File: config.mk
export PLATFORM = ihp-sg13g2
export DESIGN_NAME = jk_seq_driver
export DESIGN_NICKNAME = d
export VERILOG_FILES = /design/src/rtl/jk_seq_pkg.sv /design/src/rtl/jk_excite.sv /design/src/rtl/jk_seq_driver.sv
export SDC_FILE = /design/constraint.sdc
export NUM_CORES = 1
export LEC_CHECK = 0
export BUFFER_PORTS_ARGS = -buffer_cell sg13g2_buf_4
export CORE_ASPECT_RATIO = 0.6
export CORE_MARGIN = 20
export CORE_UTILIZATION = 31
export CTS_BUF_LIST = sg13g2_buf_2
export CTS_CLUSTER_SIZE = 6
export DETAILED_ROUTE_END_ITERATION = 6
export HOLD_SLACK_MARGIN = 0.08
export PLACE_DENSITY = 0.6
export SETUP_SLACK_MARGIN = 0.3
export SYNTH_ARGS = -nofsm -noshare
export SYNTH_HDL_FRONTEND = slang
export SYNTH_SLANG_ARGS = --single-unit
File: constraint.sdc
create_clock -name clk -period 4.05 [get_ports clk]
set_clock_uncertainty 0.1 [all_clocks]
set_input_delay 0.405 -clock clk [delete_from_list [all_inputs] [get_ports clk]]
set_output_delay 0.405 -clock clk [all_outputs]
set_load 0.05 [all_outputs]
File: src/rtl/jk_seq_pkg.sv
// Shared types and the per-bit JK excitation rule for the sequencer.
// Exports: state_t (FSM states), DC_* encodings, excite().
package jk_seq_pkg;

    typedef enum logic [1:0] {
        ST_IDLE,
        ST_DRIVE,
        ST_CHECK,
        ST_DONE
    } state_t;

    // Don't-care resolution: X->0 gives set/reset style, X->1 toggle style.
    localparam int DC_ZERO = 0;
    localparam int DC_ONE  = 1;

    // Returns {J,K} that moves one flip-flop from q to tgt.
    function automatic logic [1:0] excite(
        input logic q,
        input logic tgt,
        input int   dc_mode
    );
        logic       one;
        logic [1:0] jk;
        one = (dc_mode == DC_ONE);
        case ({q, tgt})
            2'b00: jk = one ? 2'b01 : 2'b00;
            2'b01: jk = one ? 2'b11 : 2'b10;
            2'b10: jk = one ? 2'b11 : 2'b01;
            2'b11: jk = one ? 2'b10 : 2'b00;
        endcase
        return jk;
    endfunction

endpackage

File: src/rtl/jk_excite.sv
// WIDTH-wide combinational JK excitation from current to target state.
// Ports: q (current state), tgt (target), j/k (excitation).
module jk_excite
    import jk_seq_pkg::*;
#(
    parameter int WIDTH   = 4,
    parameter int DC_MODE = 0
) (
    input  logic [WIDTH-1:0] q,
    input  logic [WIDTH-1:0] tgt,
    output logic [WIDTH-1:0] j,
    output logic [WIDTH-1:0] k
);

    always_comb begin
        j = '0;
        k = '0;
        for (int b = 0; b < WIDTH; b++) begin
            {j[b], k[b]} = excite(q[b], tgt[b], DC_MODE);
        end
    end

endmodule

File: src/rtl/jk_seq_driver.sv
// Steps an external JK flip-flop bank through stored target states.
// Ports: target write (wr_*), start/len/abort control, q_fb feedback,
// j/k drive, status busy/step_idx/done/err/err_idx.
module jk_seq_driver
    import jk_seq_pkg::*;
#(
    parameter int WIDTH   = 4,
    parameter int DEPTH   = 8,
    parameter int DC_MODE = 0,
    localparam int AW     = $clog2(DEPTH)
) (
    input  logic             clk,
    input  logic             reset,
    input  logic             wr_en,
    input  logic [AW-1:0]    wr_addr,
    input  logic [WIDTH-1:0] wr_data,
    input  logic             start,
    input  logic [AW:0]      len,
    input  logic             abort,
    input  logic [WIDTH-1:0] q_fb,
    output logic [WIDTH-1:0] j,
    output logic [WIDTH-1:0] k,
    output logic             busy,
    output logic [AW-1:0]    step_idx,
    output logic             done,
    output logic             err,
    output logic [AW-1:0]    err_idx
);

    state_t           state;
    logic [AW-1:0]    idx;
    logic [AW-1:0]    last_idx;
    logic [WIDTH-1:0] tgt_mem [DEPTH];
    logic [WIDTH-1:0] cur_tgt;
    logic [WIDTH-1:0] ex_j;
    logic [WIDTH-1:0] ex_k;
    logic [AW:0]      len_sat;
    logic             miss;

    assign cur_tgt  = tgt_mem[idx];
    assign miss     = (q_fb != cur_tgt);
    assign step_idx = idx;

    always_comb begin
        len_sat = len;
        if (len > (AW+1)'(DEPTH)) begin
            len_sat = (AW+1)'(DEPTH);
        end
    end

    jk_excite #(
        .WIDTH   (WIDTH),
        .DC_MODE (DC_MODE)
    ) u_excite (
        .q   (q_fb),
        .tgt (cur_tgt),
        .j   (ex_j),
        .k   (ex_k)
    );

    // The bank only moves during DRIVE; every other state holds it.
    assign j = (state == ST_DRIVE) ? ex_j : '0;
    assign k = (state == ST_DRIVE) ? ex_k : '0;

    always_ff @(posedge clk) begin
        if (reset) begin
            state    <= ST_IDLE;
            idx      <= '0;
            last_idx <= '0;
            busy     <= 1'b0;
            done     <= 1'b0;
            err      <= 1'b0;
            err_idx  <= '0;
            for (int i = 0; i < DEPTH; i++) begin
                tgt_mem[i] <= '0;
            end
        end else begin
            done <= 1'b0;

            if (wr_en && !busy) begin
                tgt_mem[wr_addr] <= wr_data;
            end

            case (state)
                ST_IDLE: begin
                    if (start) begin
                        err <= 1'b0;
                        if (len_sat == '0) begin
                            done  <= 1'b1;
                            state <= ST_DONE;
                        end else begin
                            idx      <= '0;
                            last_idx <= AW'(len_sat - 1'b1);
                            busy     <= 1'b1;
                            state    <= ST_DRIVE;
                        end
                    end
                end

                ST_DRIVE: begin
                    if (abort) begin
                        busy  <= 1'b0;
                        state <= ST_IDLE;
                    end else begin
                        state <= ST_CHECK;
                    end
                end

                ST_CHECK: begin
                    if (abort) begin
                        busy  <= 1'b0;
                        state <= ST_IDLE;
                    end else begin
                        // Only the first mismatch of a run is recorded.
                        if (miss && !err) begin
                            err     <= 1'b1;
                            err_idx <= idx;
                        end
                        if (idx == last_idx) begin
                            busy  <= 1'b0;
                            done  <= !(err || miss);
                            state <= ST_DONE;
                        end else begin
                            idx   <= idx + 1'b1;
                            state <= ST_DRIVE;
                        end
                    end
                end

                ST_DONE: begin
                    state <= ST_IDLE;
                end

                default: begin
                    busy  <= 1'b0;
                    state <= ST_IDLE;
                end
            endcase
        end
    end

endmodule

Word-level counts from Yosys, hierarchy flattened
Memory sizes are Yosys's and may differ from the RTL's. A register that Yosys moved wholly into a read port is not among the register bits.
Cells that the tools add are included.
W data, S select, Z words.
{ "op_classes": {"add_sub_neg": 2, "n_lt_le_gt_ge": 1, "eq_ne": 24, "muxes": 43, "n_bitwise": 2, "reduce_logical": 24} }
{ "ops": {"columns": ["op", "n"], "rows": [
  ["$pmux W2 S3", 4],
  ["$mux W3", 7],
  ["$eq A2 B2 Y1 const B", 10],
  ["$mux W1", 18],
  ["$mux W4", 4],
  ["$ne A2 B2 Y1 const B", 6],
  ["$eq A2 B1 Y1 const B", 5],
  ["$logic_not A2 Y1", 5],
  ["$mux W2", 5],
  ["$reduce_and A5 Y1", 2],
  ["$pmux W2 S4", 1],
  ["$reduce_or A2 Y1", 4],
  ["$pmux W3 S2", 1],
  ["$reduce_and A3 Y1", 2],
  ["$gt A4 B4 Y1 const B", 1],
  ["$logic_not A4 Y1", 1],
  ["$ne A4 B4 Y1", 1],
  ["$pmux W1 S2", 2],
  ["$reduce_and A4 Y1", 1],
  ["$reduce_or A4 Y1", 1],
  ["$add A3 B1 Y3 const B", 1],
  ["$eq A3 B3 Y1", 1],
  ["$logic_not A1 Y1", 3],
  ["$ne A3 B3 Y1 const B", 1],
  ["other kinds (7)", 9]
]} }
{ "word_totals": {"register_bits": 14, "ramBits": 32, "in_bits": 20, "out_inout_bits": 17, "word_cells": 104, "mem_count": 1} }
{ "memory_table": {"columns": ["memory", "depth", "width", "read_ports", "rd_clocked_by_memory_dff", "write_ports", "line_no", "source"], "rows": [
  ["tgt_mem", 8, 4, 1, 1, 8, "jk_seq_driver.sv:33", "logic [WIDTH-1:0] tgt_mem [DEPTH];"]
]} }

Depth between registers and ports, before layout
Gate-level depths: netlist of run 1.
{ "logic_depth": {"depth_word": 8, "ltp_mapped": 7, "ltp_nobuf": 6} }

By module
A second synthesis of run 1 with hierarchy kept.
{ "unflattened": {"cells_unflattened": 281, "area_unflattened_um2": 4984.1} }
{ "modules_own_cells": {"columns": ["module", "instances", "cells_per_inst", "area_each_um2", "seq_area_each_um2"], "rows": [
  ["jk_seq_driver", 1, 273, 4911.5, 2400.5],
  ["jk_excite", 1, 8, 72.6, 0.0]
]} }

Worst setup path before layout of run 1
No wires, ideal clock.
{ "synth_timing": {"path_type": "reg2out", "start": "register with a tool-made name", "end": "output k[0]", "arrival_ns": 1.229, "required_ns": 3.545, "path_slack_ns": 2.316, "path_stages_with_launch": 5, "n_path_buf": 1, "cell_sequence": "dfrbpq_1 -> buf_16 -> mux4_1 -> mux2_2 -> nor3_1"} }
{ "synth_rtl": {"columns": ["element", "line_no", "source"], "rows": [
  ["end, declared", "jk_seq_driver.sv:22", "output logic [WIDTH-1:0] k,"]
]} }

==> impl_metrics.py, run 1 <==
metrics = {
    "timing": {
        "tightestPinTransition_ns": 0.447,
        "grt_setup_unrepaired": "no",
        "finalWorstPathRequiredPeriod_ns": 2.18,
        "final.period_utilization_pct": 53.9,
        "finalMaxSlewViolations": 0,
        "relSlewSlack_pct": 82.2,
        "setup_viol": 0,
        "tns_ns": 0,
        "hold_violations": 0,
        "max_clock_freq_ghz": 0.458,
        "drv_fanout": 0,
    },
    "global_route": {
        "grt_pass1_vias": 2278,
        "antenna_found_initial": 0,
        "overflow": 0,
        "grt_pass1_wl_um": 15300,
        "grt_max_degree": 9,
        "grt_util_all_layers_pct": 4.87,
    },
    "pwr": {
        "power_leakage_nw": 619,
        "power_density_mw_per_mm2": 155,
        "vdd_ir_drop_max_uv": 752,
    },
    "die": {
        "die_h_um": 138,
        "rows": 25,
        "coreArea_mm2": 0.0153,
        "die_w_um": 203,
        "nWellTaps": 0,
        "start_util_pct": 32.1,
        "io_pins": 37,
        "die-area_mm2": 0.0279,
    },
    "synthesis": {
        "synth_flop_cell": "dfrbpq_1",
        "synth_top_cell_by_area": "dfrbpq_1",
        "synth_common_cells": "49 x dfrbpq_1, 30 x o21ai_1, 28 x nand2_1",
        "synth_cell_type_count": 30,
        "ys_ff_latch": 49,
        "synth_most_common_cell": "dfrbpq_1",
        "synth_area_leaders": "dfrbpq_1 49%, mux2_1 7.4%, o21ai_1 5.5%",
        "syn_area_mm2": 0.00492,
        "avgSynthCellArea_um2": 17.6,
        "ys_seq_area_share_pct": 48.8,
        "syn_inst": 279,
        "ys_warn_count": 1,
        "synth_top_area_share_pct": 48.8,
    },
    "worst_setup_path": {
        "critical_path.startpoint_type": "register",
        "critPathMaxStageDelay_ns": 0.34,
        "crit_path_top_delay_cell": "dfrbpq_1",
        "cp_cell_sequence": "buf_1 -> mux2_1 -> mux4_1 -> inv_1 -> and3_1 -> buf_4",
        "endpoint_kind": "primary output",
        "cp.required_ns": 3.54,
        "critPathMaxFanout": 8,
        "criticalPathCategory": "register to primary output",
        "cp.arrival_ns": 1.68,
        "crit_family": "buffers and inverters",
        "cp.buffers_inverters": 3,
    },
    "clock_network": {
        "clk-insertion-delay-late_ns": 0.28,
        "cts.reportedPaths.clkPinSlew_ns": 0.08,
        "hold_buffers": 0,
        "cts_tree": "done",
        "cts.path.max_buffers": 2,
        "clock-root-buffer": "buf_2",
        "cts_max_level": 3,
        "ctsResizeCount": 0,
        "numCtsBuffers": 9,
        "cts_setup_buffers": 0,
        "cts_sinks": 49,
    },
    "final_layout": {
        "diodes": 0,
        "nets": 390,
        "drive_gt1_share_pct": 13.6,
        "area_growth_pct": 18.2,
        "fin_cells": 375,
    },
    "place": {
        "post-dp-hpwl_um": 7780,
        "gp_congestion": 0.506,
        "placed_cells": 359,
        "portBuffers": 36,
    },
    "route": {
        "ant_nets": 0,
        "routed_via_density": 5.45,
        "drtIter0Drc": 86,
        "remaining_drc_errors": 0,
        "vias": 2045,
        "firstDrtPassIters": 4,
        "drt_wl_total_um": 9580,
        "wl_per_cell_um": 25.5,
    },
    "worst_hold_path": {
        "hold_start": "reset",
        "hold_class": "primary input to register",
    },
    "run": {
        "cap_violations": 0,
    },
    "outcome": {
        "status": "complete, no violations",
    },
}
[state kept, by name, indices dropped and copies added, names as in the netlist, named ones only]
name      cells
err_idx       3
last_idx      3
done          1
busy          1
tgt_mem      32
err           1
state         2
step_idx      3
[logic make-up (layout without fill, tap and decap cells)]
| group | after synthesis | in the layout | share of synthesized area [%] |
|---|---|---|---|
| buf+inv | 26 | 74 | 4.75 |
| other cells | 1 | 49 | 0.147 |
| xor+xnor | 9 | 9 | 2.65 |
| mux | 31 | 31 | 14.0 |
| compound gates | 43 | 43 | 8.29 |
| simple gates | 120 | 120 | 21.3 |
| flops | 49 | 49 | 48.8 |
[stage by stage]
| stage | instance area, µm² | util, % | hold slack [ns] | power, mW | setup WS, ns |
|---|---|---|---|---|---|
| floorplan | 5270 | - | 0.176 | 0.727 | 2.32 |
| global placement | 5700 | 37.2 | 0.188 | 0.756 | 2.20 |
| detailed placement | 5700 | 37.2 | 0.192 | 0.757 | 2.17 |
| CTS | 5820 | 38.0 | 0.161 | 0.908 | 1.83 |
| global route | 5820 | 38.0 | 0.138 | 0.935 | 1.74 |
| finish | 5820 | 38.0 | 0.176 | 0.904 | 1.87 |
[area by class of cell]
type | instances | area [µm²]
clock buffers | 9 | 81.6
clock inverters | 7 | 38.1
fillers | 975 | 9510
inverters | 11 | 59.9
multi-input cells | 203 | 2280
flip-flops and latches | 49 | 2400
tie cells | 49 | 356
repair buffers | 47 | 602
[placed cells by master (no fill, tap or decap), drive strengths merged, types with 3 or more instances in the layout]
master,synthesis,routed
a21o,3,3
a21oi,8,8
and2,8,8
and3,6,6
buf,15,56
dfrbpq,49,49
inv,11,18
mux2,25,25
mux4,6,6
nand2,28,28
nand2b,24,24
nor2,12,12
nor2b,21,21
nor3,15,15
o21ai,30,30
tiehi,1,49
xnor2,6,6
xor2,3,3
[layer usage]
metal	wire, µm	share of wire (%)	vias to the layer above	track usage (%)
Metal1	-	-	1122	-
Metal2	4630	48	906	10.6
Metal3	4880	51	17	9.02
Metal4	67	0.70	0	0
Metal5	0	0	-	0
[power by group]
part	internal, mW	switching (mW)	total [mW]
clock network	0.0494	0.111	0.161
registers	0.661	0.00494	0.666
logic	0.0337	0.0434	0.0772
total	0.744	0.160	0.904
[final timing paths]
kind,to,slack [ns],depth (start not counted)
setup / recovery,k[3],1.87,6
hold / removal,state[1],0.18,2
setup reg to reg,err_idx[2],2.17,7
hold reg to reg,tgt_mem[6][2],0.21,2
Power figures use the tool's default switching activity.
==> inputs of run 2 (changes only) <==
clock period = 2.1 ns   (was 4.05 ns; I/O delays follow)
==> impl_metrics.py, run 2 (same netlist as run 1, synthesis figures left out) <==
metrics = {
    "outcome": {
        "status": "complete, no violations",
    },
    "place": {
        "portBuffers": 36,
        "gp_congestion": 0.507,
        "post-dp-hpwl_um": 7950,
        "place_ws_ns": 0.315,
    },
    "timing": {
        "tns_ns": 0,
        "grt_setup_unrepaired": "no",
        "setup_slack_ns": 0.419,
        "finalWorstPathRequiredPeriod_ns": 1.68,
        "drv_fanout": 0,
        "relSlewSlack_pct": 86.7,
        "max_clock_freq_ghz": 0.595,
        "setup_viol": 0,
        "tightestPinTransition_ns": 0.334,
        "hold_violations": 0,
        "finalMaxSlewViolations": 0,
        "final.period_utilization_pct": 80.1,
    },
    "route": {
        "dr_wl_metal4_um": 86,
        "drt_wl_total_um": 9870,
        "remaining_drc_errors": 0,
        "vias": 2077,
        "ant_nets": 0,
        "routed_via_density": 5.38,
        "metal2_length_um": 4780,
        "wl_metal3_um": 5000,
        "drtIter0Drc": 74,
        "firstDrtPassIters": 4,
        "wl_per_cell_um": 25.6,
    },
    "pwr": {
        "comb_power_share_pct": 9.0,
        "p_sw_share_pct": 17.6,
        "p_seq_share_pct": 73.3,
        "p_int_mw": 1.44,
        "vdd_ir_drop_max_uv": 2880,
        "power_leakage_nw": 613,
        "power_density_mw_per_mm2": 293,
        "switchingPower_uw": 309,
        "p_clk_share_pct": 17.7,
    },
    "final_layout": {
        "post-route-util_pct": 39.1,
        "layout_common_cells": "49 x tiehi, 48 x dfrbpq_1, 37 x buf_4, 30 x o21ai_1, 28 x nand2_1",
        "drive_gt1_share_pct": 14.0,
        "n_fill_cell": 960,
        "diodes": 0,
        "nets": 401,
        "regMostFlops": "tgt_mem",
        "area_growth_pct": 21.6,
        "layout_commonest_cell": "tiehi",
        "largest_reg_flops": 32,
    },
    "worst_setup_path": {
        "cp.required_ns": 1.79,
        "r2r-start": "step_idx[1]",
        "criticalPathCategory": "register to primary output",
        "critical_path.startpoint_type": "register",
        "cp.arrival_ns": 1.37,
        "endpoint_kind": "primary output",
        "critPathMaxFanout": 8,
    },
    "clock_network": {
        "cts_sinks": 49,
        "clk-insertion-delay-late_ns": 0.28,
        "cts_max_level": 3,
        "cts.path.max_buffers": 2,
        "clock-root-buffer": "buf_2",
        "cts_tree": "done",
        "cts.reportedPaths.clkPinSlew_ns": 0.08,
        "numCtsBuffers": 9,
    },
    "die": {
        "rows": 25,
        "die_h_um": 138,
        "io_pins": 37,
        "nWellTaps": 0,
        "die_w_um": 203,
        "die-area_mm2": 0.0279,
        "start_util_pct": 32.1,
        "coreArea_mm2": 0.0153,
    },
    "global_route": {
        "grt_pass1_wl_um": 15200,
        "grt_max_degree": 9,
        "grt_pass1_vias": 2283,
        "grt_util_all_layers_pct": 4.88,
        "overflow": 0,
        "antenna_found_initial": 0,
    },
    "worst_hold_path": {
        "hold_start": "len[2]",
        "hold_class": "primary input to register",
    },
    "run": {
        "cap_violations": 0,
    },
}
-- run 2: through the flow --
stage	instances	hold WS [ns]	power [mW]	cell area (µm²)
after floorplan	327	0.176	1.40	5270
after global placement	361	0.192	1.46	5710
after detailed placement	361	0.197	1.46	5710
after CTS	384	0.101	1.76	5960
after global routing	386	0.0995	1.81	5990
final	386	0.118	1.75	5990
-- run 2: final timing paths --
kind | cells after the start | slack (ns) | to
max reg2reg | 7 | 0.50 | state[1]
min reg2reg | 2 | 0.22 | tgt_mem[7][1]
max | 7 | 0.42 | k[1]
min | 4 | 0.12 | last_idx[2]
-- run 2: repair_timing --
item | CTS | global route
hold buffers | 7 | 0
resized for setup | 3 | 0
setup buffers | 0 | 2
endpoints found under the setup margin | 7 | 3
hold endpoints to repair | 36 | 0
-- run 2: area by class of cell --
cell class	instances	area (µm²)	share of cell area (%)
multi-input combinational	203	2280	38.1
inverter	11	59.9	1.00
tie	49	356	5.94
clock inverter	7	38.1	0.636
sequential	49	2400	40.1
clock buffer	9	81.6	1.36
timing repair buffer	58	769	12.8
-- run 2: power by group through the flow --
stage	registers, mW	logic, mW	clock network [mW]
6_report	1.28	0.158	0.309
5_1_grt	1.28	0.175	0.352
4_1_cts	1.28	0.158	0.323
3_5_place_dp	1.31	0.149	0
3_3_place_gp	1.31	0.147	0
2_1_floorplan	1.31	0.0888	0
-- run 2: metal layers --
layer   global-route usage [%]  share of wire [%]  up-vias
Metal5                       0                  0        -
Metal4                       0               0.87        0
Metal3                    9.11                 51       16
Metal2                    10.5                 48      914
Metal1                       -                  -     1147
-- run 2: worst max-delay path, cell delays in order (launching register included) --
cell and delay [ns]:
dfrbpq_2 0.23, buf_4 0.14, mux2_1 0.19, or3_1 0.14, o21ai_1 0.04, or3_1 0.10
and3_1 0.13, buf_4 0.13
